The PDK used here is ASAP7 with modified .lib files: the timing, capacitance and power values were changed, while the .lef, .gds and wire RC files are unchanged. All results below are for the modified .lib, and differ from what the original PDK gives.

**config.mk**
```make
export PLATFORM = asap7
export DESIGN_NAME = vga_fb_scanout_flat
export DESIGN_NICKNAME = d
export VERILOG_FILES = /design/src/rtl/vga_fb_scanout_if.sv /design/src/rtl/vga_fb_scanout.sv /design/src/flat_wrapper.sv
export SDC_FILE = /design/constraint.sdc
export NUM_CORES = 1
export LEC_CHECK = 0
export BUFFER_PORTS_ARGS = -buffer_cell BUFx2_ASAP7_75t_R
export CAP_MARGIN = 20
export CORE_MARGIN = 1.2
export CORE_UTILIZATION = 50
export CORNER = TC
export CTS_CLUSTER_SIZE = 10
export DETAILED_ROUTE_END_ITERATION = 6
export MAX_ROUTING_LAYER = M5
export PLACE_DENSITY = 0.76
export SLEW_MARGIN = 25
export SYNTH_ARGS = -nofsm -noshare
export SYNTH_HDL_FRONTEND = slang
export SYNTH_SLANG_ARGS = --single-unit
export TC_NLDM_LIB_FILES = /design/modified/asap7sc7p5t_AO_RVT_TT_nldm_211120.lib /design/modified/asap7sc7p5t_INVBUF_RVT_TT_nldm_220122.lib /design/modified/asap7sc7p5t_OA_RVT_TT_nldm_211120.lib /design/modified/asap7sc7p5t_SIMPLE_RVT_TT_nldm_211120.lib /design/modified/asap7sc7p5t_SEQ_RVT_TT_nldm_220123.lib
```
**constraint.sdc**
```tcl
# times in ps, capacitances in fF
create_clock -name clk_pix -period 580 [get_ports clk_pix]
set_input_delay 29 -clock clk_pix [delete_from_list [all_inputs] [get_ports clk_pix]]
set_output_delay 29 -clock clk_pix [all_outputs]
set_load 2 [all_outputs]
```
**src/rtl/vga_fb_scanout_if.sv**
```systemverilog
// Framebuffer read port between the scanout stage and its synchronous RAM.
// Latency: RAM returns fb_data MEM_LAT cycles after fb_en/fb_addr.
// Backpressure: none; the reader issues one read per active pixel cycle.
interface vga_fb_scanout_if #(
    parameter int ADDR_W = 16
) ();
    logic              fb_en;
    logic [ADDR_W-1:0] fb_addr;
    logic [11:0]       fb_data;

    // Scanout side issues reads and consumes data.
    modport master (
        output fb_en,
        output fb_addr,
        input  fb_data
    );

    // RAM side answers reads.
    modport slave (
        input  fb_en,
        input  fb_addr,
        output fb_data
    );
endinterface

```
**src/rtl/vga_fb_scanout.sv**
```systemverilog
// Scaled, double-buffered framebuffer scanout behind the 800x600 VGA timing generator.
// Latency: fixed 2+MEM_LAT cycles from sx/sy/de/sync input to RGB/sync output.
// Backpressure: none; fully paced by the timing generator, one pixel per clock.
module vga_fb_scanout #(
    parameter int H_ACT    = 800,
    parameter int V_ACT    = 600,
    parameter int FB_W     = 200,
    parameter int FB_H     = 150,
    parameter int SCALE_SH = 2,
    parameter int ADDR_W   = 16,
    parameter int MEM_LAT  = 1
) (
    input  logic                    clk_pix,
    input  logic                    rst_pix,
    input  logic [9:0]              sx,
    input  logic [9:0]              sy,
    input  logic                    de,
    input  logic                    hsync,
    input  logic                    vsync,
    vga_fb_scanout_if.master        fb,
    input  logic                    swap_req,
    output logic                    swap_ack,
    output logic                    back_sel,
    output logic [3:0]              vga_r,
    output logic [3:0]              vga_g,
    output logic [3:0]              vga_b,
    output logic                    vga_hs,
    output logic                    vga_vs,
    output logic                    vga_de
);

    localparam int SCALE = 1 << SCALE_SH;
    localparam int LAT   = 2 + MEM_LAT;
    localparam int YW    = (SCALE_SH > 0) ? SCALE_SH : 1;

    localparam logic [ADDR_W-1:0] BASE_ONE  = ADDR_W'(FB_W * FB_H);
    localparam logic [ADDR_W-1:0] ROW_STEP  = ADDR_W'(FB_W);
    localparam logic [YW-1:0]     YSUB_LAST = YW'(SCALE - 1);
    localparam logic [9:0]        SY_LAST   = 10'(V_ACT - 1);

    typedef struct packed {
        logic hs;
        logic vs;
        logic de;
    } sync_t;

    typedef struct packed {
        logic [3:0] r;
        logic [3:0] g;
        logic [3:0] b;
    } rgb_t;

    localparam sync_t SYNC_IDLE = '{hs: 1'b1, vs: 1'b1, de: 1'b0};

    // Geometry must tile the active area exactly; catch bad parameter sets at elaboration.
    if (H_ACT != FB_W * SCALE) begin : g_bad_h_act
        $error("H_ACT must equal FB_W << SCALE_SH");
    end
    if (V_ACT != FB_H * SCALE) begin : g_bad_v_act
        $error("V_ACT must equal FB_H << SCALE_SH");
    end
    if (MEM_LAT < 1) begin : g_bad_mem_lat
        $error("MEM_LAT must be at least 1");
    end

    logic              de_q;
    logic [9:0]        sy_q;
    logic [ADDR_W-1:0] row_ptr;
    logic [YW-1:0]     ysub;
    logic              front_sel;
    logic              pending;
    sync_t             sync_pipe [LAT];
    rgb_t              rgb_q;

    logic line_end;
    logic frame_end;
    logic swap_now;
    logic next_front;

    // Line end is the falling edge of de; sy_q still holds the row that just finished.
    assign line_end   = de_q & ~de;
    assign frame_end  = line_end & (sy_q == SY_LAST);
    assign swap_now   = frame_end & (pending | swap_req);
    assign next_front = front_sel ^ swap_now;

    // Read request: one fb read per active pixel, address held through blanking.
    always_ff @(posedge clk_pix) begin
        if (rst_pix) begin
            fb.fb_en   <= 1'b0;
            fb.fb_addr <= '0;
        end else begin
            fb.fb_en <= de;
            if (de) begin
                fb.fb_addr <= row_ptr + ADDR_W'(sx >> SCALE_SH);
            end
        end
    end

    // Row pointer accumulator: advance one framebuffer row every SCALE lines, rewind at frame end.
    always_ff @(posedge clk_pix) begin
        if (rst_pix) begin
            de_q    <= 1'b0;
            sy_q    <= '0;
            row_ptr <= '0;
            ysub    <= '0;
        end else begin
            de_q <= de;
            sy_q <= sy;
            if (frame_end) begin
                row_ptr <= next_front ? BASE_ONE : '0;
                ysub    <= '0;
            end else if (line_end) begin
                if (ysub == YSUB_LAST) begin
                    row_ptr <= row_ptr + ROW_STEP;
                    ysub    <= '0;
                end else begin
                    ysub <= ysub + 1'b1;
                end
            end
        end
    end

    // Buffer swap: latch requests, apply only at frame end so a frame never tears.
    always_ff @(posedge clk_pix) begin
        if (rst_pix) begin
            front_sel <= 1'b0;
            pending   <= 1'b0;
            swap_ack  <= 1'b0;
        end else begin
            swap_ack <= swap_now;
            if (swap_now) begin
                front_sel <= ~front_sel;
                pending   <= 1'b0;
            end else if (swap_req) begin
                pending <= 1'b1;
            end
        end
    end

    // Sync/de delay line matching the read path so colour and sync leave together.
    always_ff @(posedge clk_pix) begin
        if (rst_pix) begin
            for (int i = 0; i < LAT; i++) begin
                sync_pipe[i] <= SYNC_IDLE;
            end
        end else begin
            sync_pipe[0] <= '{hs: hsync, vs: vsync, de: de};
            for (int i = 1; i < LAT; i++) begin
                sync_pipe[i] <= sync_pipe[i-1];
            end
        end
    end

    // Colour register: RAM data when the matching pixel was active, black in blanking.
    always_ff @(posedge clk_pix) begin
        if (rst_pix) begin
            rgb_q <= '0;
        end else begin
            rgb_q <= sync_pipe[MEM_LAT].de ? rgb_t'(fb.fb_data) : rgb_t'(12'h000);
        end
    end

    assign back_sel = ~front_sel;
    assign vga_r    = rgb_q.r;
    assign vga_g    = rgb_q.g;
    assign vga_b    = rgb_q.b;
    assign vga_hs   = sync_pipe[LAT-1].hs;
    assign vga_vs   = sync_pipe[LAT-1].vs;
    assign vga_de   = sync_pipe[LAT-1].de;

endmodule
```
**src/flat_wrapper.sv**
```systemverilog
// flat-port wrapper written by rule: the top's interface ports become plain ports
module vga_fb_scanout_flat 
#(
    parameter int H_ACT    = 800,
    parameter int V_ACT    = 600,
    parameter int FB_W     = 200,
    parameter int FB_H     = 150,
    parameter int SCALE_SH = 2,
    parameter int ADDR_W   = 16,
    parameter int MEM_LAT  = 1
)
  (clk_pix, rst_pix, sx, sy, de, hsync, vsync, swap_req, swap_ack, back_sel, vga_r, vga_g, vga_b, vga_hs, vga_vs, vga_de, fb_fb_en, fb_fb_addr, fb_fb_data);
  vga_fb_scanout_if #(.ADDR_W(ADDR_W)) fb_i ();
  input  logic clk_pix;
  input  logic rst_pix;
  input  logic [9:0] sx;
  input  logic [9:0] sy;
  input  logic de;
  input  logic hsync;
  input  logic vsync;
  input  logic swap_req;
  output logic swap_ack;
  output logic back_sel;
  output logic [3:0] vga_r;
  output logic [3:0] vga_g;
  output logic [3:0] vga_b;
  output logic vga_hs;
  output logic vga_vs;
  output logic vga_de;
  output wire logic [$bits(fb_i.fb_en)-1:0] fb_fb_en;
  output wire logic [$bits(fb_i.fb_addr)-1:0] fb_fb_addr;
  input wire logic [$bits(fb_i.fb_data)-1:0] fb_fb_data;
  assign fb_fb_en = fb_i.fb_en;
  assign fb_fb_addr = fb_i.fb_addr;
  assign fb_i.fb_data = fb_fb_data;
  vga_fb_scanout #(.H_ACT(H_ACT), .V_ACT(V_ACT), .FB_W(FB_W), .FB_H(FB_H), .SCALE_SH(SCALE_SH), .ADDR_W(ADDR_W), .MEM_LAT(MEM_LAT)) u_core (.clk_pix(clk_pix), .rst_pix(rst_pix), .sx(sx), .sy(sy), .de(de), .hsync(hsync), .vsync(vsync), .fb(fb_i), .swap_req(swap_req), .swap_ack(swap_ack), .back_sel(back_sel), .vga_r(vga_r), .vga_g(vga_g), .vga_b(vga_b), .vga_hs(vga_hs), .vga_vs(vga_vs), .vga_de(vga_de));
endmodule
```
**asap7_excerpts/config.mk**
```make
# From asap7/config.mk (excerpt)
# The design's config.mk overrides what is set with ?=.
export DONT_USE_CELLS          = *x1p*_ASAP7* *xp*_ASAP7*
export DONT_USE_CELLS          += SDF* ICG*
export PLACE_DENSITY ?= 0.60
export MIN_ROUTING_LAYER       ?= M2
export MIN_CLK_ROUTING_LAYER   ?= M4
export MAX_ROUTING_LAYER       ?= M7
```
**asap7_excerpts/tech.lef**
```lef
# From asap7/lef/asap7_tech_1x_201209.lef (excerpt)
LAYER M1
  TYPE ROUTING ;
  DIRECTION VERTICAL ;
  PITCH 0.036 ;
  WIDTH 0.018 ;
END M1
LAYER M2
  TYPE ROUTING ;
  DIRECTION HORIZONTAL ;
  WIDTH 0.018 ;
  PITCH 0.045 0.036 ;
END M2
LAYER M3
  TYPE ROUTING ;
  DIRECTION VERTICAL ;
  PITCH 0.036 ;
  WIDTH 0.018 ;
END M3
LAYER M4
  TYPE ROUTING ;
  DIRECTION HORIZONTAL ;
  PITCH 0.048 ;
  WIDTH 0.024 ;
END M4
LAYER M5
  TYPE ROUTING ;
  DIRECTION VERTICAL ;
  PITCH 0.048 ;
  WIDTH 0.024 ;
END M5
LAYER M6
  TYPE ROUTING ;
  DIRECTION HORIZONTAL ;
  PITCH 0.064 ;
  WIDTH 0.032 ;
END M6
LAYER M7
  TYPE ROUTING ;
  DIRECTION VERTICAL ;
  PITCH 0.064 ;
  WIDTH 0.032 ;
  TYPE ROUTING ;
  DIRECTION VERTICAL ;
END M7
# From asap7/lef/asap7sc7p5t_28_R_1x_220121a.lef (excerpt)
SITE asap7sc7p5t
  CLASS CORE ;
  SIZE 0.054 BY 0.270 ;
END asap7sc7p5t
```
**asap7_excerpts/setRC.tcl**
```tcl
# From asap7/setRC.tcl (excerpt)
# Resistance in kohm and capacitance in fF, per um of wire. Final timing uses extracted values instead.
set_layer_rc -layer M2 -resistance 4.62311E-02 -capacitance 1.84542E-01
set_layer_rc -layer M3 -resistance 3.63251E-02 -capacitance 1.53955E-01
set_layer_rc -layer M4 -resistance 2.03083E-02 -capacitance 1.89434E-01
set_layer_rc -layer M5 -resistance 1.93005E-02 -capacitance 1.71593E-01
set_layer_rc -layer M6 -resistance 1.18619E-02 -capacitance 1.76146E-01
set_layer_rc -layer M7 -resistance 1.25311E-02 -capacitance 1.47030E-01
set_wire_rc -signal -resistance 3.23151E-02 -capacitance 1.73323E-01
set_wire_rc -clock -resistance 5.13971E-02 -capacitance 1.44549E-01
```
**asap7_excerpts/modified/cells.lib**
```liberty
/* modified .lib (not the original values) */
/* Excerpt of the modified library that the flow read. It holds, for a selection of cell families,
   the type with the most total area after synthesis of the first run. Some cells of the worst setup
   path after synthesis of the first run are included. Delay tables are given for some arcs of that
   path, cut to the rows and columns near its slews and loads. Of an arc's conditions, only those
   that set its delay on the path are kept. Further tables are examples, with their first few index
   points only. Units and nominal conditions, the same in each file, are given once. Other cells,
   attributes and tables are omitted. */
/* /design/modified/asap7sc7p5t_AO_RVT_TT_nldm_211120.lib (modified) */
library (asap7sc7p5t_AO_RVT_TT_nldm_211120) {
  delay_model : table_lookup;
  capacitive_load_unit (1,ff);
  leakage_power_unit : "1pW";
  time_unit : "1ps";
  voltage_unit : "1V";
  input_threshold_pct_fall : 50;
  input_threshold_pct_rise : 50;
  nom_voltage : 0.7;
  output_threshold_pct_fall : 50;
  output_threshold_pct_rise : 50;
  slew_lower_threshold_pct_fall : 10;
  slew_lower_threshold_pct_rise : 10;
  slew_upper_threshold_pct_fall : 90;
  slew_upper_threshold_pct_rise : 90;
  lu_table_template (delay_template_7x7_x1) {
    variable_1 : input_net_transition;
    variable_2 : total_output_net_capacitance;
  }
  cell (AO21x1_ASAP7_75t_R) {
    area : 0.08748;
    leakage_power () {
      value : 266.933;
    }
    pin (Y) {
      direction : output;
      function : "(A1 * A2) + (B)";
      timing () {
        related_pin : "A2";
        timing_sense : positive_unate;
        timing_type : combinational;
        cell_fall (delay_template_7x7_x1) {
          index_1 ("5, 10, 20");
          index_2 ("0.72, 1.44");
          values ( \
            "20.6002, 23.8882", \
            "22.1498, 25.4417", \
            "25.4391, 28.7219" \
          );
        }
      }
    }
    pin (A1) {
      direction : input;
      capacitance : 0.750634;
      rise_capacitance : 0.750634;
      fall_capacitance : 0.739097;
    }
    pin (A2) {
      direction : input;
      capacitance : 0.769527;
      rise_capacitance : 0.769527;
      fall_capacitance : 0.768973;
    }
    pin (B) {
      direction : input;
      capacitance : 0.770495;
      rise_capacitance : 0.762088;
      fall_capacitance : 0.770495;
    }
  }
  cell (AOI22x1_ASAP7_75t_R) {
    area : 0.1458;
    pin (Y) {
      direction : output;
      function : "(!A1 * !B1) + (!A1 * !B2) + (!A2 * !B1) + (!A2 * !B2)";
      timing () {
        related_pin : "A1";
        timing_sense : negative_unate;
        timing_type : combinational;
        when : "(A2 * !B1 * B2)";
        cell_rise (delay_template_7x7_x1) {
          index_1 ("5, 10");
          index_2 ("0.72, 1.44");
          values ( \
            "12.984, 16.1259", \
            "14.6791, 17.7447" \
          );
        }
      }
    }
    pin (A1) {
      direction : input;
      capacitance : 1.44619;
      rise_capacitance : 1.44619;
      fall_capacitance : 1.42248;
    }
    pin (A2) {
      direction : input;
      capacitance : 1.62738;
      rise_capacitance : 1.6273;
      fall_capacitance : 1.62738;
    }
    pin (B1) {
      direction : input;
      capacitance : 1.31956;
      rise_capacitance : 1.31956;
      fall_capacitance : 1.31829;
    }
    pin (B2) {
      direction : input;
      capacitance : 1.51382;
      rise_capacitance : 1.49491;
      fall_capacitance : 1.51382;
    }
  }
}
/* /design/modified/asap7sc7p5t_INVBUF_RVT_TT_nldm_220122.lib (modified) */
library (asap7sc7p5t_INVBUF_RVT_TT_nldm_211120) {
  lu_table_template (delay_template_7x7_x1) {
    variable_1 : input_net_transition;
    variable_2 : total_output_net_capacitance;
  }
  power_lut_template (power_template_7x7_x1) {
    variable_1 : input_transition_time;
    variable_2 : total_output_net_capacitance;
  }
  cell (BUFx2_ASAP7_75t_R) {
    area : 0.0729;
    leakage_power () {
      value : 154.161;
    }
    pin (Y) {
      direction : output;
      function : "A";
    }
    pin (A) {
      direction : input;
      capacitance : 0.635792;
      rise_capacitance : 0.635792;
      fall_capacitance : 0.635734;
    }
  }
  cell (BUFx6f_ASAP7_75t_R) {
    area : 0.1458;
    pin (Y) {
      direction : output;
      function : "A";
      timing () {
        related_pin : "A";
        timing_sense : positive_unate;
        timing_type : combinational;
        cell_fall (delay_template_7x7_x1) {
          index_1 ("10, 20, 40");
          index_2 ("2.88, 5.76, 11.52");
          values ( \
            "13.6181, 15.3509, 18.2518", \
            "16.3705, 18.0788, 20.98", \
            "21.0007, 22.7938, 25.7958" \
          );
        }
      }
    }
    pin (A) {
      direction : input;
      capacitance : 1.43142;
      rise_capacitance : 1.43001;
      fall_capacitance : 1.43142;
    }
  }
  cell (INVx1_ASAP7_75t_R) {
    area : 0.04374;
    leakage_power () {
      value : 65.9949;
    }
    pin (Y) {
      direction : output;
      function : "!A";
      timing () {
        related_pin : "A";
        timing_sense : negative_unate;
        timing_type : combinational;
        cell_rise (delay_template_7x7_x1) {
          index_1 ("5, 10");
          index_2 ("0.72, 1.44");
          values ( \
            "6.49272, 9.25077", \
            "8.1774, 10.9189" \
          );
        }
      }
      internal_power () {
        related_pin : "A";
        rise_power (power_template_7x7_x1) {
          index_1 ("5, 10");
          index_2 ("0.72, 1.44, 2.88");
          values ( \
            "0.132518, 0.135985, 0.138328", \
            "0.126698, 0.129969, 0.130971" \
          );
        }
      }
    }
    pin (A) {
      direction : input;
      capacitance : 0.855501;
      rise_capacitance : 0.855501;
      fall_capacitance : 0.855113;
    }
  }
}
/* /design/modified/asap7sc7p5t_OA_RVT_TT_nldm_211120.lib (modified) */
library (asap7sc7p5t_OA_RVT_TT_nldm_211120) {
  lu_table_template (delay_template_7x7_x1) {
    variable_1 : input_net_transition;
    variable_2 : total_output_net_capacitance;
  }
  cell (OA211x2_ASAP7_75t_R) {
    area : 0.11664;
    leakage_power () {
      value : 250.345;
    }
    pin (Y) {
      direction : output;
      function : "(A1 * B * C) + (A2 * B * C)";
      timing () {
        related_pin : "A1";
        timing_sense : positive_unate;
        timing_type : combinational;
        cell_rise (delay_template_7x7_x1) {
          index_1 ("5, 10");
          index_2 ("1.44, 2.88");
          values ( \
            "24.4862, 28.3831", \
            "25.7977, 29.6995" \
          );
        }
      }
    }
    pin (A1) {
      direction : input;
      capacitance : 0.697972;
      rise_capacitance : 0.690866;
      fall_capacitance : 0.697972;
    }
    pin (A2) {
      direction : input;
      capacitance : 0.739178;
      rise_capacitance : 0.738811;
      fall_capacitance : 0.739178;
    }
    pin (B) {
      direction : input;
      capacitance : 0.563151;
      rise_capacitance : 0.563151;
      fall_capacitance : 0.554195;
    }
    pin (C) {
      direction : input;
      capacitance : 0.578369;
      rise_capacitance : 0.578369;
      fall_capacitance : 0.566074;
    }
  }
}
/* /design/modified/asap7sc7p5t_SIMPLE_RVT_TT_nldm_211120.lib (modified) */
library (asap7sc7p5t_SIMPLE_RVT_TT_nldm_211120) {
  lu_table_template (delay_template_7x7_x1) {
    variable_1 : input_net_transition;
    variable_2 : total_output_net_capacitance;
  }
  power_lut_template (power_template_7x7_x1) {
    variable_1 : input_transition_time;
    variable_2 : total_output_net_capacitance;
  }
  cell (AND2x2_ASAP7_75t_R) {
    area : 0.08748;
    leakage_power () {
      value : 166.262;
    }
    pin (Y) {
      direction : output;
      function : "(A * B)";
      timing () {
        related_pin : "A";
        timing_sense : positive_unate;
        timing_type : combinational;
        cell_rise (delay_template_7x7_x1) {
          index_1 ("5, 10, 20");
          index_2 ("1.44, 2.88");
          values ( \
            "21.1913, 25.099", \
            "22.5123, 26.4082", \
            "25.0299, 28.9191" \
          );
        }
      }
      internal_power () {
        related_pin : "B";
        rise_power (power_template_7x7_x1) {
          index_1 ("5, 10");
          index_2 ("1.44, 2.88, 5.76");
          values ( \
            "0.231128, 0.241592, 0.252306", \
            "0.226664, 0.237013, 0.247973" \
          );
        }
      }
    }
    pin (A) {
      direction : input;
      capacitance : 0.531659;
      rise_capacitance : 0.531659;
      fall_capacitance : 0.517113;
    }
    pin (B) {
      direction : input;
      capacitance : 0.578954;
      rise_capacitance : 0.578627;
      fall_capacitance : 0.578954;
    }
  }
  cell (NAND2x1_ASAP7_75t_R) {
    area : 0.08748;
    leakage_power () {
      value : 168.786;
    }
    pin (Y) {
      direction : output;
      function : "(!A) + (!B)";
      timing () {
        related_pin : "A";
        timing_sense : negative_unate;
        timing_type : combinational;
        cell_rise (delay_template_7x7_x1) {
          index_1 ("5, 10, 20");
          index_2 ("0.72, 1.44");
          values ( \
            "10.3771, 13.3413", \
            "12.0925, 15.154", \
            "15.7507, 18.7545" \
          );
        }
      }
    }
    pin (A) {
      direction : input;
      capacitance : 1.49518;
      rise_capacitance : 1.49518;
      fall_capacitance : 1.4405;
    }
    pin (B) {
      direction : input;
      capacitance : 1.4954;
      rise_capacitance : 1.49315;
      fall_capacitance : 1.4954;
    }
  }
  cell (NOR2x1_ASAP7_75t_R) {
    area : 0.08748;
    leakage_power () {
      value : 94.3722;
    }
    pin (Y) {
      direction : output;
      function : "(!A * !B)";
      timing () {
        related_pin : "A";
        timing_sense : negative_unate;
        timing_type : combinational;
        cell_rise (delay_template_7x7_x1) {
          index_1 ("5, 10");
          index_2 ("0.72, 1.44");
          values ( \
            "6.64724, 8.65669", \
            "7.72415, 9.74946" \
          );
        }
      }
    }
    pin (A) {
      direction : input;
      capacitance : 1.45197;
      rise_capacitance : 1.39743;
      fall_capacitance : 1.45197;
    }
    pin (B) {
      direction : input;
      capacitance : 1.47491;
      rise_capacitance : 1.47491;
      fall_capacitance : 1.47133;
    }
  }
  cell (OR3x1_ASAP7_75t_R) {
    area : 0.08748;
    leakage_power () {
      value : 125.459;
    }
    pin (Y) {
      direction : output;
      function : "(A) + (B) + (C)";
      timing () {
        related_pin : "C";
        timing_sense : positive_unate;
        timing_type : combinational;
        cell_fall (delay_template_7x7_x1) {
          index_1 ("20, 40");
          index_2 ("0.72, 1.44");
          values ( \
            "36.7717, 41.0101", \
            "41.1235, 45.4036" \
          );
        }
      }
    }
    pin (A) {
      direction : input;
      capacitance : 0.63883;
      rise_capacitance : 0.63883;
      fall_capacitance : 0.636565;
    }
    pin (B) {
      direction : input;
      capacitance : 0.597307;
      rise_capacitance : 0.585082;
      fall_capacitance : 0.597307;
    }
    pin (C) {
      direction : input;
      capacitance : 0.597616;
      rise_capacitance : 0.584251;
      fall_capacitance : 0.597616;
    }
  }
  cell (XNOR2x2_ASAP7_75t_R) {
    area : 0.16038;
    leakage_power () {
      value : 416.305;
    }
    pin (Y) {
      direction : output;
      function : "(A * B) + (!A * !B)";
      timing () {
        related_pin : "A";
        timing_sense : positive_unate;
        timing_type : combinational;
        when : "B";
        cell_rise (delay_template_7x7_x1) {
          index_1 ("5, 10, 20");
          index_2 ("1.44, 2.88, 5.76");
          values ( \
            "18.769, 21.9366, 27.3763", \
            "19.7586, 22.9258, 28.3665", \
            "21.6855, 24.8422, 30.2627" \
          );
        }
      }
    }
    pin (A) {
      direction : input;
      capacitance : 1.08937;
      rise_capacitance : 1.0846;
      fall_capacitance : 1.08937;
    }
    pin (B) {
      direction : input;
      capacitance : 1.05319;
      rise_capacitance : 1.05319;
      fall_capacitance : 0.936062;
    }
  }
}
/* /design/modified/asap7sc7p5t_SEQ_RVT_TT_nldm_220123.lib (modified) */
library (asap7sc7p5t_SEQ_RVT_TT_nldm_220123) {
  lu_table_template (delay_template_7x7) {
    variable_1 : input_net_transition;
    variable_2 : total_output_net_capacitance;
  }
  power_lut_template (passive_power_template_7x1) {
    variable_1 : input_transition_time;
  }
  cell (DFFHQNx1_ASAP7_75t_R) {
    area : 0.2916;
    leakage_power () {
      value : 505.421;
    }
    pin (QN) {
      direction : output;
      function : "IQN";
      timing () {
        related_pin : "CLK";
        timing_sense : non_unate;
        timing_type : rising_edge;
        cell_fall (delay_template_7x7) {
          index_1 ("5, 10, 20");
          index_2 ("1.44, 2.88, 5.76");
          values ( \
            "45.5662, 53.0504, 64.2341", \
            "47.1299, 54.6148, 65.7988", \
            "50.0755, 57.5589, 68.7457" \
          );
        }
      }
    }
    pin (CLK) {
      direction : input;
      capacitance : 0.531704;
      rise_capacitance : 0.531403;
      fall_capacitance : 0.531704;
      internal_power () {
        when : "(!D * !QN)";
        fall_power (passive_power_template_7x1) {
          index_1 ("5, 10, 20");
          values ( \
            "1.07881, 1.07236, 1.06127" \
          );
        }
      }
    }
    pin (D) {
      direction : input;
      capacitance : 0.625881;
      rise_capacitance : 0.625881;
      fall_capacitance : 0.622391;
    }
    ff (IQN,IQNN) {
      clocked_on : "CLK";
      next_state : "!D";
    }
  }
}
```
Results with the modified .lib:
# The excerpt's cells in the synthesized netlist of the first run
synth_cells_by_type:
  columns: ["lib_cell", "count", "area_um2"]
  rows:
  - ["DFFHQNx1", 65, 18.954]
  - ["AND2x2", 31, 2.712]
  - ["INVx1", 54, 2.362]
  - ["NAND2x1", 22, 1.925]
  - ["OR3x1", 21, 1.837]
  - ["XNOR2x2", 11, 1.764]
  - ["AO21x1", 20, 1.750]
  - ["NOR2x1", 15, 1.312]
  - ["OA211x2", 9, 1.050]
  - ["AOI22x1", 7, 1.021]
  - ["BUFx2", 12, 0.875]
  - ["BUFx6f", 4, 0.583]
  - ["types not in the excerpt (22)", 64, 7.640]
  - ["all cells", 335, 43.784]

# Worst setup path after synthesis of the first run, arc by arc
# Ideal clock, no wire load.
synth_launch:
  kind: "reg-to-reg"
  launch_clk_at_ps: 0.0
synth_arcs:
  columns: ["lib_cell", "arc", "edge_in_out", "input_transition_ps", "fanout", "load_fF", "cell_delay_ps", "out_arrival_ps"]
  rows:
  - ["DFFHQNx1", "CLK->QN", "rise->fall", 0.0, 5, 4.88, 59.2, 59.2]
  - ["OR4x2", "D->Y", "fall->fall", 42.8, 2, 2.12, 64.1, 123.3]
  - ["OR3x1", "C->Y", "fall->fall", 23.4, 1, 1.43, 41.7, 165.0]
  - ["BUFx6f", "A->Y", "fall->fall", 19.9, 9, 8.73, 19.5, 184.6]
  - ["OR2x2", "A->Y", "fall->fall", 11.3, 1, 1.43, 29.5, 214.1]
  - ["BUFx6f", "A->Y", "fall->fall", 13.2, 9, 6.39, 16.5, 230.6]
  - ["AO21x1", "A2->Y", "fall->fall", 9.2, 1, 1.43, 25.2, 255.8]
  - ["BUFx6f", "A->Y", "fall->fall", 15.9, 5, 7.10, 17.6, 273.4]
  - ["AOI22x1", "A1->Y", "fall->rise", 9.9, 1, 0.63, 14.2, 287.6]
synth_path_end:
  arrival_ps: 287.6
  t_required_ps: 560.7
  setup_slack_ps: 273.1

Results with the modified .lib:
==> results.json, run 1 <==
{
  "drc_errors": 0,
  "ioPinCount": 72,
  "placedCellCount": 455,
  "relSlewSlack_pct": 51.3,
  "rrSetupSlack_ps": 196,
  "setup_viol": 0,
  "die_h_um": 11.8,
  "area_growth_pct": 22.4,
  "final_cell_mix": "BUFx2 (113), DFFHQNx1 (65), INVx1 (54)",
  "grt-ovfl-total": 0,
  "tns_ps": 0,
  "final_common_cell": "BUFx2",
  "multi_input_area_sq_um": 20.8,
  "nNetsFinal": 471,
  "cp_slowest_cell": "OR3x1",
  "vdd.ir_drop.worst_uv": 2000,
  "seqCellArea_sq_um": 19.0,
  "yosysWarningCount": 2,
  "power_density_nw_per_um2": 7680,
  "cp-end-kind": "flip-flop",
  "switching_share_pct": 18.1,
  "finalMaxSlewViolations": 0,
  "min_period_over_period_pct": 66.2,
  "p_sw_mw": 0.0744,
  "clk_pin_slew_ps": 31,
  "rows": 34,
  "hold_violations": 0,
  "wl_um": 744,
  "drv_cap": 0,
  "cts-root-buf": "BUFx2",
  "synth_seq_area_share_pct": 43.3,
  "clockPowerShare_pct": 29.9,
  "clk_latency_ps": 51,
  "crit_buf_inv": 0,
  "tightestPinTransition_ps": 156,
  "drtIter0Drc": 59,
  "p_int_mw": 0.337,
  "pre_cts_ws_ps": 196,
  "syn_area_per_cell_sq_um": 0.131,
  "rr_worst_depth": 5,
  "required_ps": 616,
  "grt_pass1_vias": 2761,
  "synth_seq_cells": 65,
  "max_freq_mhz": 2600,
  "fin_ws_ps": 196,
  "syn-cell-area_sq_um": 43.8,
  "grtUsageTotal_pct": 8.52,
  "finalCriticalPeriod_ps": 384,
  "syn_nets": 373,
  "skew_ps": 5.19,
  "final_area_sq_um": 53.6,
  "portBuffers": 69,
  "slowest_delay_ps": 77,
  "grt_pass1_wl_um": 1180,
  "viasPerCell": 6.00,
  "postRouteAntennaNets": 0,
  "drt-pass1-iter-count": 4,
  "core_area_sq_um": 85.3,
  "hold_path.class": "in2reg",
  "h-tree-depth": 3,
  "whs_path_depth": 3,
  "routedWlPerCell_um": 1.47,
  "dieWidth_um": 11.8,
  "cts.path.max_buffers": 2,
  "grt_max_degree": 24,
  "n_fill_cell": 453,
  "die_area_sq_um": 138,
  "cts_tree": "done",
  "place_hpwl_um": 550,
  "start_kind": "flip-flop",
  "stdcell_count": 506,
  "async_reset_ff_share_pct": 0,
  "synth_cells": 335,
  "pwr-share-comb_pct": 7.9,
  "initial_core_util_pct": 51.4,
  "critical_path_class": "reg2reg",
  "placed_cell_area_sq_um": 49.3,
  "cts.sinks": 65,
  "rsz0062_at_grt": "false",
  "critPathTopFamily": "simple AND/OR/NAND/NOR gates",
  "synth_top_area_cell": "DFFHQNx1",
  "synth_ff_type": "DFFHQNx1",
  "seq_power_share_pct": 62.2,
  "yosysUniqueCellTypes": 34,
  "crit_fanout": 9,
  "worst-path-stages": 5,
  "numCtsBuffers": 9,
  "crit_chain": "OR4x2 > OR3x1 > OR2x2 > AO21x1 > AOI22x1",
  "status": "finished clean",
  "diodes": 0,
  "crit_arrival_ps": 420,
  "synth.area.top_cells": "DFFHQNx1 (43%), AND2x2 (6.2%), INVx1 (5.4%)",
  "synth.top_cell.area_share_pct": 43.3,
  "p_leak_nw": 78.7,
  "gp_congestion": 0.602,
  "vias": 3036,
  "drive_gt1_share_pct": 44.1
}
final timing paths:
| check | start | to |
|---|---|---|
| worst min-delay path | sy[3] | u_core.sy_q[3] |
| worst max register to register | u_core.sync_pipe[0][0] | u_core.row_ptr[4] |
| worst min register to register | u_core.sync_pipe[0][2] | u_core.sync_pipe[0][5] |
| worst max-delay path | u_core.sync_pipe[0][0] | u_core.row_ptr[4] |
per-stage QoR:
stage	hold WS (ps)	power (mW)	util [%]
after floorplan	37.5	0.285	-
after global placement	45.1	0.294	57.8
after detailed placement	45.1	0.294	57.8
after CTS	0.0202	0.411	61.9
after global routing	0.381	0.418	62.8
final	4.50	0.411	62.8
flip-flops by register name (all words and copies together) (netlist names):
name	flops
u_core.swap_ack	1
u_core.pending	1
u_core.fb.fb_addr	16
u_core.vga_b	4
u_core.row_ptr	13
u_core.sy_q	10
u_core.vga_r	4
u_core.front_sel	1
u_core.vga_g	4
u_core.sync_pipe	9
u_core.ysub	2
worst reg2reg max path: stages (launching register included):
cell	delay, ps
DFFHQNx1	72
OR4x2	67
OR3x1	77
OR2x2	62
AO21x1	59
AOI22x1	32
power groups by stage:
stage               Combinational (mW)  Clock, mW  Sequential, mW
floorplan                       0.0188          0           0.266
global placement                0.0272          0           0.267
detailed placement              0.0275          0           0.267
CTS                             0.0311      0.124           0.256
global route                    0.0340      0.128           0.256
finish                          0.0326      0.123           0.256
cells by family after synthesis:
kind of cell	Yosys count	synth area share [%]
AO/OA/AOI/OAI	67	18.4
XOR/XNOR	13	4.76
buffers and inverters	72	9.12
flip-flops	65	43.3
AND/OR/NAND/NOR	118	24.4
routing by layer:
layer	global-route usage, %	share of wire [%]	wire length (um)	up-vias
M1	-	-	-	1293
M2	13.5	40	294	1561
M3	12.8	47	349	132
M4	2.50	6.5	48	50
M5	3.31	7.0	52	0
M6	-	0	0	0
M7	-	0	0	-
synthesized netlist by cell type (all sizes together), types with 5 or more instances:
master	count
OA211	9
DFFHQN	65
INV	54
OA21	5
OAI21	8
XNOR2	11
AND3	11
NOR2	15
AOI22	7
OR2	7
AND2	31
NAND2	22
AO21	20
BUF	18
OR3	22
timing repair:
action,in CTS,in global routing
endpoints found under the setup margin,0,0
resized for setup,0,0
endpoints found under the hold margin,24,11
setup buffers,0,0
hold buffers,24,11
cell type report:
cell class,count,share of cell area (%)
multi-input cells,198,38.9
flip-flops and latches,65,35.4
repair buffers,105,14.3
inverters,54,4.41
well taps,68,3.70
clock buffers,12,2.75
clock inverters,4,0.571
No activity file was read; power rests on OpenSTA's default activity.
==> inputs of run 2 (changes only) <==
==> constraint.sdc (replaced) <==
# times in ps, capacitances in fF
create_clock -name clk_pix -period 360 [get_ports clk_pix]
set_input_delay 18 -clock clk_pix [delete_from_list [all_inputs] [get_ports clk_pix]]
set_output_delay 18 -clock clk_pix [all_outputs]
set_load 2 [all_outputs]
Results with the modified .lib:
==> run 2 against run 1 <==
Against the previous run: register-to-register slack lost 150 ps; routed wire length grew 6.2%; flip-flop and latch count is the same; count of clock-buffer cells in the layout shrank 1; combinational power grew 82%; critical path depth grew 1; global-route usage grew 0.66 points.
==> results.json, run 2 (synthesis gave the netlist of run 1 again) <==
{
  "grt_pass1_vias": 3000,
  "min_period_over_period_pct": 87.1,
  "rsz0062_at_grt": "false",
  "max_freq_mhz": 3190,
  "h-tree-depth": 3,
  "hold_violations": 0,
  "critical_path_class": "reg2reg",
  "finalMaxSlewViolations": 0,
  "tightestPinTransition_ps": 86.3,
  "grt-ovfl-total": 0,
  "final_area_sq_um": 55.6,
  "die_area_sq_um": 138,
  "dieWidth_um": 11.8,
  "setup_viol": 0,
  "ioPinCount": 72,
  "largest_reg_flops": 16,
  "pre_cts_ws_ps": 51.5,
  "crit_chain": "INVx1 > AO22x1 > AND4x1 > OR3x2 > AO221x1 > AO32x1",
  "drc_errors": 0,
  "clk_latency_ps": 51,
  "tns_ps": 0,
  "power_density_nw_per_um2": 11600,
  "vias": 3171,
  "slowest_delay_ps": 77,
  "finalPower_mw": 0.645,
  "finalCriticalPeriod_ps": 314,
  "cp-end-kind": "flip-flop",
  "crit_arrival_ps": 362,
  "drtIter0Drc": 40,
  "vdd.ir_drop.worst_uv": 2850,
  "clk_pin_slew_ps": 31,
  "stdcell_count": 535,
  "initial_core_util_pct": 51.4,
  "postRouteAntennaNets": 0,
  "diodes": 0,
  "hold_path.class": "in2reg",
  "cts.sinks": 65,
  "fin_util_pct": 65.2,
  "required_ps": 408,
  "routedWlPerCell_um": 1.48,
  "numCtsBuffers": 9,
  "m4_length_um": 55,
  "drv_cap": 0,
  "nNetsFinal": 500,
  "wl_m3_um": 383,
  "drt-pass1-iter-count": 4,
  "portBuffers": 69,
  "largestRegisters": "u_core.fb.fb_addr: 16 flops, u_core.row_ptr: 13 flops, u_core.sy_q: 10 flops",
  "top_register": "u_core.fb.fb_addr",
  "skew_ps": 4.99,
  "cts-root-buf": "BUFx2",
  "placed_cell_area_sq_um": 50.0,
  "relSlewSlack_pct": 73.0,
  "placedCellCount": 464,
  "grt_max_degree": 21,
  "area_growth_pct": 27.0,
  "p_leak_nw": 81.5,
  "cp_slowest_cell": "DFFHQNx1",
  "critPathTopFamily": "compound AO/OA/AOI/OAI gates",
  "fin_ws_ps": 46.5,
  "drt-m2-wl_um": 299,
  "gp_congestion": 0.604,
  "crit_buf_inv": 1,
  "core_area_sq_um": 85.3,
  "place_hpwl_um": 571,
  "cts.path.max_buffers": 2,
  "die_h_um": 11.8,
  "holdWs_ps": 3.48,
  "status": "finished clean",
  "postCtsResizedCells": 0,
  "viasPerCell": 5.93,
  "wl_um": 790,
  "drive_gt1_share_pct": 47.5,
  "grt_pass1_wl_um": 1270,
  "grtUsageTotal_pct": 9.18,
  "start_kind": "flip-flop",
  "cts_tree": "done",
  "final_cell_mix": "BUFx2 (133), DFFHQNx1 (65), INVx1 (54)",
  "final_common_cell": "BUFx2",
  "rows": 34,
  "crit_fanout": 7
}
-- run 2: cell types whose count changed in the layout (fill, tap and decap cells not counted), sizes merged --
| cell | delta |
|---|---|
| BUF | +28 |
| INV | +1 |
-- run 2: metal layers --
metal / part of all wire (%) / vias up / GRT usage [%]
M7: 0 / - / -
M6: 0 / 0 / -
M5: 6.5 / 0 / 3.37
M4: 7.0 / 50 / 2.07
M3: 48 / 152 / 14.7
M2: 38 / 1618 / 14.2
M1: - / 1351 / -
-- run 2: final timing paths --
check / cells past startpoint / slack (ps) / from / endpoint
hold / removal: 3 / 3 / rst_pix / u_core.sync_pipe[0][3]
hold reg to reg: 1 / 41 / u_core.sync_pipe[0][2] / u_core.sync_pipe[0][5]
setup reg to reg: 6 / 46 / u_core.row_ptr[4] / u_core.fb.fb_addr[9]
setup / recovery: 6 / 46 / u_core.row_ptr[4] / u_core.fb.fb_addr[9]
-- run 2: final cells by class --
type                       instances  area, sq um
fill                             483         29.7
tap                               68         1.98
clock buffer                      11         1.15
inverter                          54         2.36
timing repair buffer             134         9.91
sequential                        65         19.0
multi-input combinational        198         20.8
clock inverter                     5        0.394
-- run 2: repair_timing --
action	4_1_cts	5_1_grt
hold endpoints to repair	31	3
hold buffers	52	3
setup buffers	0	0
-- run 2: tightest hold or removal path, stage by stage --
cell	delay (ps)
BUFx2	10
BUFx2	29
NOR2x1	11
-- run 2: report_power, final --
part	internal, mW	total [mW]	switching [mW]
Sequential	0.409	0.412	0.00349
Clock	0.0803	0.174	0.0936
Combinational	0.0348	0.0592	0.0243
==> inputs of run 3 (changes only) <==
--- a/config.mk
+++ b/config.mk
@@ -5,15 +5,16 @@
 export SDC_FILE = /design/constraint.sdc
 export NUM_CORES = 1
 export LEC_CHECK = 0
+export ABC_AREA = 0
 export BUFFER_PORTS_ARGS = -buffer_cell BUFx2_ASAP7_75t_R
 export CAP_MARGIN = 20
-export CORE_MARGIN = 1.2
+export CORE_MARGIN = 2.5
 export CORE_UTILIZATION = 50
 export CORNER = TC
 export CTS_CLUSTER_SIZE = 10
 export DETAILED_ROUTE_END_ITERATION = 6
 export MAX_ROUTING_LAYER = M5
-export PLACE_DENSITY = 0.76
+export PLACE_DENSITY = 0.79
 export SLEW_MARGIN = 25
 export SYNTH_ARGS = -nofsm -noshare
 export SYNTH_HDL_FRONTEND = slang
==> constraint.sdc (replaced) <==
# times in ps, capacitances in fF
create_clock -name clk_pix -period 280 [get_ports clk_pix]
set_input_delay 14 -clock clk_pix [delete_from_list [all_inputs] [get_ports clk_pix]]
set_output_delay 14 -clock clk_pix [all_outputs]
set_load 2 [all_outputs]
Results with the modified .lib:
==> run 3 against run 2 <==
Against the previous run: global-route usage down 2.2 points; largest cell class unchanged; largest power group unchanged; cell count up 8.2%; highest routed layer unchanged; critical endpoint is now u_core.row_ptr[14]; critical path depth up 1; flip-flop and latch count unchanged.
==> results.json, run 3 (synthesis gave the netlist of run 1 again) <==
{
  "status": "finished clean",
  "grtUsageTotal_pct": 6.97,
  "clk_pin_slew_ps": 32,
  "place_hpwl_um": 702,
  "nNetsFinal": 546,
  "grt_max_degree": 36,
  "p_int_mw": 0.668,
  "grt_pass1_vias": 3097,
  "cts.path.max_buffers": 2,
  "dieWidth_um": 14.4,
  "start_kind": "flip-flop",
  "hold_violations": 0,
  "cts.sinks": 65,
  "portBuffers": 69,
  "clockPowerShare_pct": 25.9,
  "area_growth_pct": 35.9,
  "max_freq_mhz": 3630,
  "rr_worst_depth": 7,
  "crit_buf_inv": 2,
  "rr_endpoint": "u_core.row_ptr[14]",
  "postRouteAntennaNets": 0,
  "h-tree-depth": 3,
  "drive_gt1_share_pct": 54.0,
  "cts-root-buf": "BUFx2",
  "critPathTopFamily": "simple AND/OR/NAND/NOR gates",
  "gp_congestion": 0.599,
  "hp-start": "swap_req",
  "initial_core_util_pct": 52.9,
  "tightestPinTransition_ps": 84.1,
  "rrSetupSlack_ps": 4,
  "largestRegisters": "u_core.fb.fb_addr: 16 flops, u_core.row_ptr: 13 flops, u_core.sy_q: 10 flops",
  "min_period_over_period_pct": 98.5,
  "rows": 33,
  "finalMaxSlewViolations": 0,
  "switching_share_pct": 19.3,
  "vdd.ir_drop.worst_uv": 5090,
  "slowest_delay_ps": 57,
  "drc_errors": 0,
  "viasPerCell": 5.83,
  "crit_chain": "INVx1 > OR4x2 > OR3x1 > OR2x2 > AO21x1 > BUFx3 > AOI22x1",
  "clk_latency_ps": 52,
  "top_register": "u_core.fb.fb_addr",
  "routedWlPerCell_um": 1.62,
  "drv_cap": 0,
  "setup_viol": 0,
  "seq_power_share_pct": 64.0,
  "drt-pass1-iter-count": 4,
  "crit_fanout": 5,
  "hold_end": "u_core.pending",
  "finalPower_mw": 0.828,
  "skew_ps": 5.26,
  "cp_slowest_cell": "OR4x2",
  "critical_path_class": "reg2reg",
  "pwr-share-comb_pct": 10.2,
  "relSlewSlack_pct": 73.7,
  "power_density_nw_per_um2": 13900,
  "finalCriticalPeriod_ps": 276,
  "fin_util_pct": 71.9,
  "whs_path_depth": 4,
  "drtIter0Drc": 79,
  "final_common_cell": "BUFx2",
  "cts_tree": "done",
  "final_cell_mix": "BUFx2 (154), DFFHQNx1 (64), INVx1 (50)",
  "crit_arrival_ps": 313,
  "required_ps": 317,
  "rsz0062_at_grt": "true",
  "ioPinCount": 72,
  "grt-ovfl-total": 0,
  "die_area_sq_um": 206,
  "numCtsBuffers": 9,
  "diodes": 0,
  "cp-end-kind": "flip-flop",
  "worst_r2r_startpoint": "u_core.sy_q[7]",
  "p_leak_nw": 90.0,
  "wl_um": 936,
  "largest_reg_flops": 16,
  "die_h_um": 14.4,
  "grt_pass1_wl_um": 1440,
  "p_sw_mw": 0.160,
  "hold_path.class": "in2reg",
  "vias": 3376,
  "core_area_sq_um": 82.8
}
## run 3: cell count changes in the layout (fill, tap and decap cells not counted), moves of 2 or more
cell,delta
BUFx2,+21
BUFx6f,+2
AO21x1,-2
INVx1,-4
AO21x2,+2
BUFx3,+24
INVx2,+3
## run 3: worst max path at each step
stage / startpoint / to / slack, ps / depth (start not counted)
6_report: u_core.sy_q[7] / u_core.row_ptr[14] / 4 / 7
3_3_place_gp: u_core.sy_q[3] / u_core.row_ptr[4] / 3 / 7
3_5_place_dp: u_core.sy_q[3] / u_core.row_ptr[4] / 4 / 7
5_1_grt: u_core.sy_q[8] / u_core.row_ptr[14] / -3 / 7
2_1_floorplan: u_core.sync_pipe[0][0] / u_core.row_ptr[8] / -23 / 8
4_1_cts: u_core.sy_q[8] / u_core.row_ptr[14] / 0.5 / 7
## run 3: layout make-up
type	count	area, sq um
timing repair buffer	180	13.8
inverter	54	2.42
sequential	65	19.0
fill	404	23.3
tap	66	1.92
clock inverter	5	0.408
clock buffer	11	1.05
multi-input combinational	198	21.0
## run 3: per-layer routing
layer	routed length (um)	share of wire, %	GRT usage (%)	vias up
M1	-	-	-	1443
M2	342	37	10.3	1734
M3	453	48	10.8	146
M4	87	9.3	2.74	53
M5	53	5.7	2.27	0
M6	0	0	-	0
M7	0	0	-	-
## run 3: per-stage QoR
step	std cells	setup WS, ps	hold slack, ps	cell area (sq um)	setup TNS (ps)
after CTS	557	0.506	0.0255	57.8	0
after global routing	579	-3.31	0.549	59.5	-13.4
final	579	4.20	3.02	59.5	0
after detailed placement	486	3.60	35.6	52.3	0
after floorplan	335	-22.7	22.5	43.9	-127
after global placement	486	3.00	35.5	52.3	0
## run 3: what timing repair did
action | CTS | global route
endpoints found under the hold margin | 31 | 20
resized for setup | 0 | 1
setup buffers | 0 | 2
endpoints found under the setup margin | 0 | 7
hold buffers | 55 | 20
## run 3: power by group through the flow
stage               Clock [mW]  Sequential [mW]  Combinational, mW
finish                   0.214            0.530             0.0841
global route             0.226            0.530             0.0877
CTS                      0.215            0.530             0.0775
detailed placement           0            0.552             0.0604
global placement             0            0.552             0.0599
floorplan                    0            0.552             0.0390
## run 3: worst register-to-register path, delay by kind of cell, from the launching register on
| family | cells | stage delay [ps] |
|---|---|---|
| DFF | 1 | 50 |
| and+or+nand+nor | 3 | 136 |
| AOI/OAI and AO/OA | 2 | 45 |
| buffers and inverters | 2 | 30 |
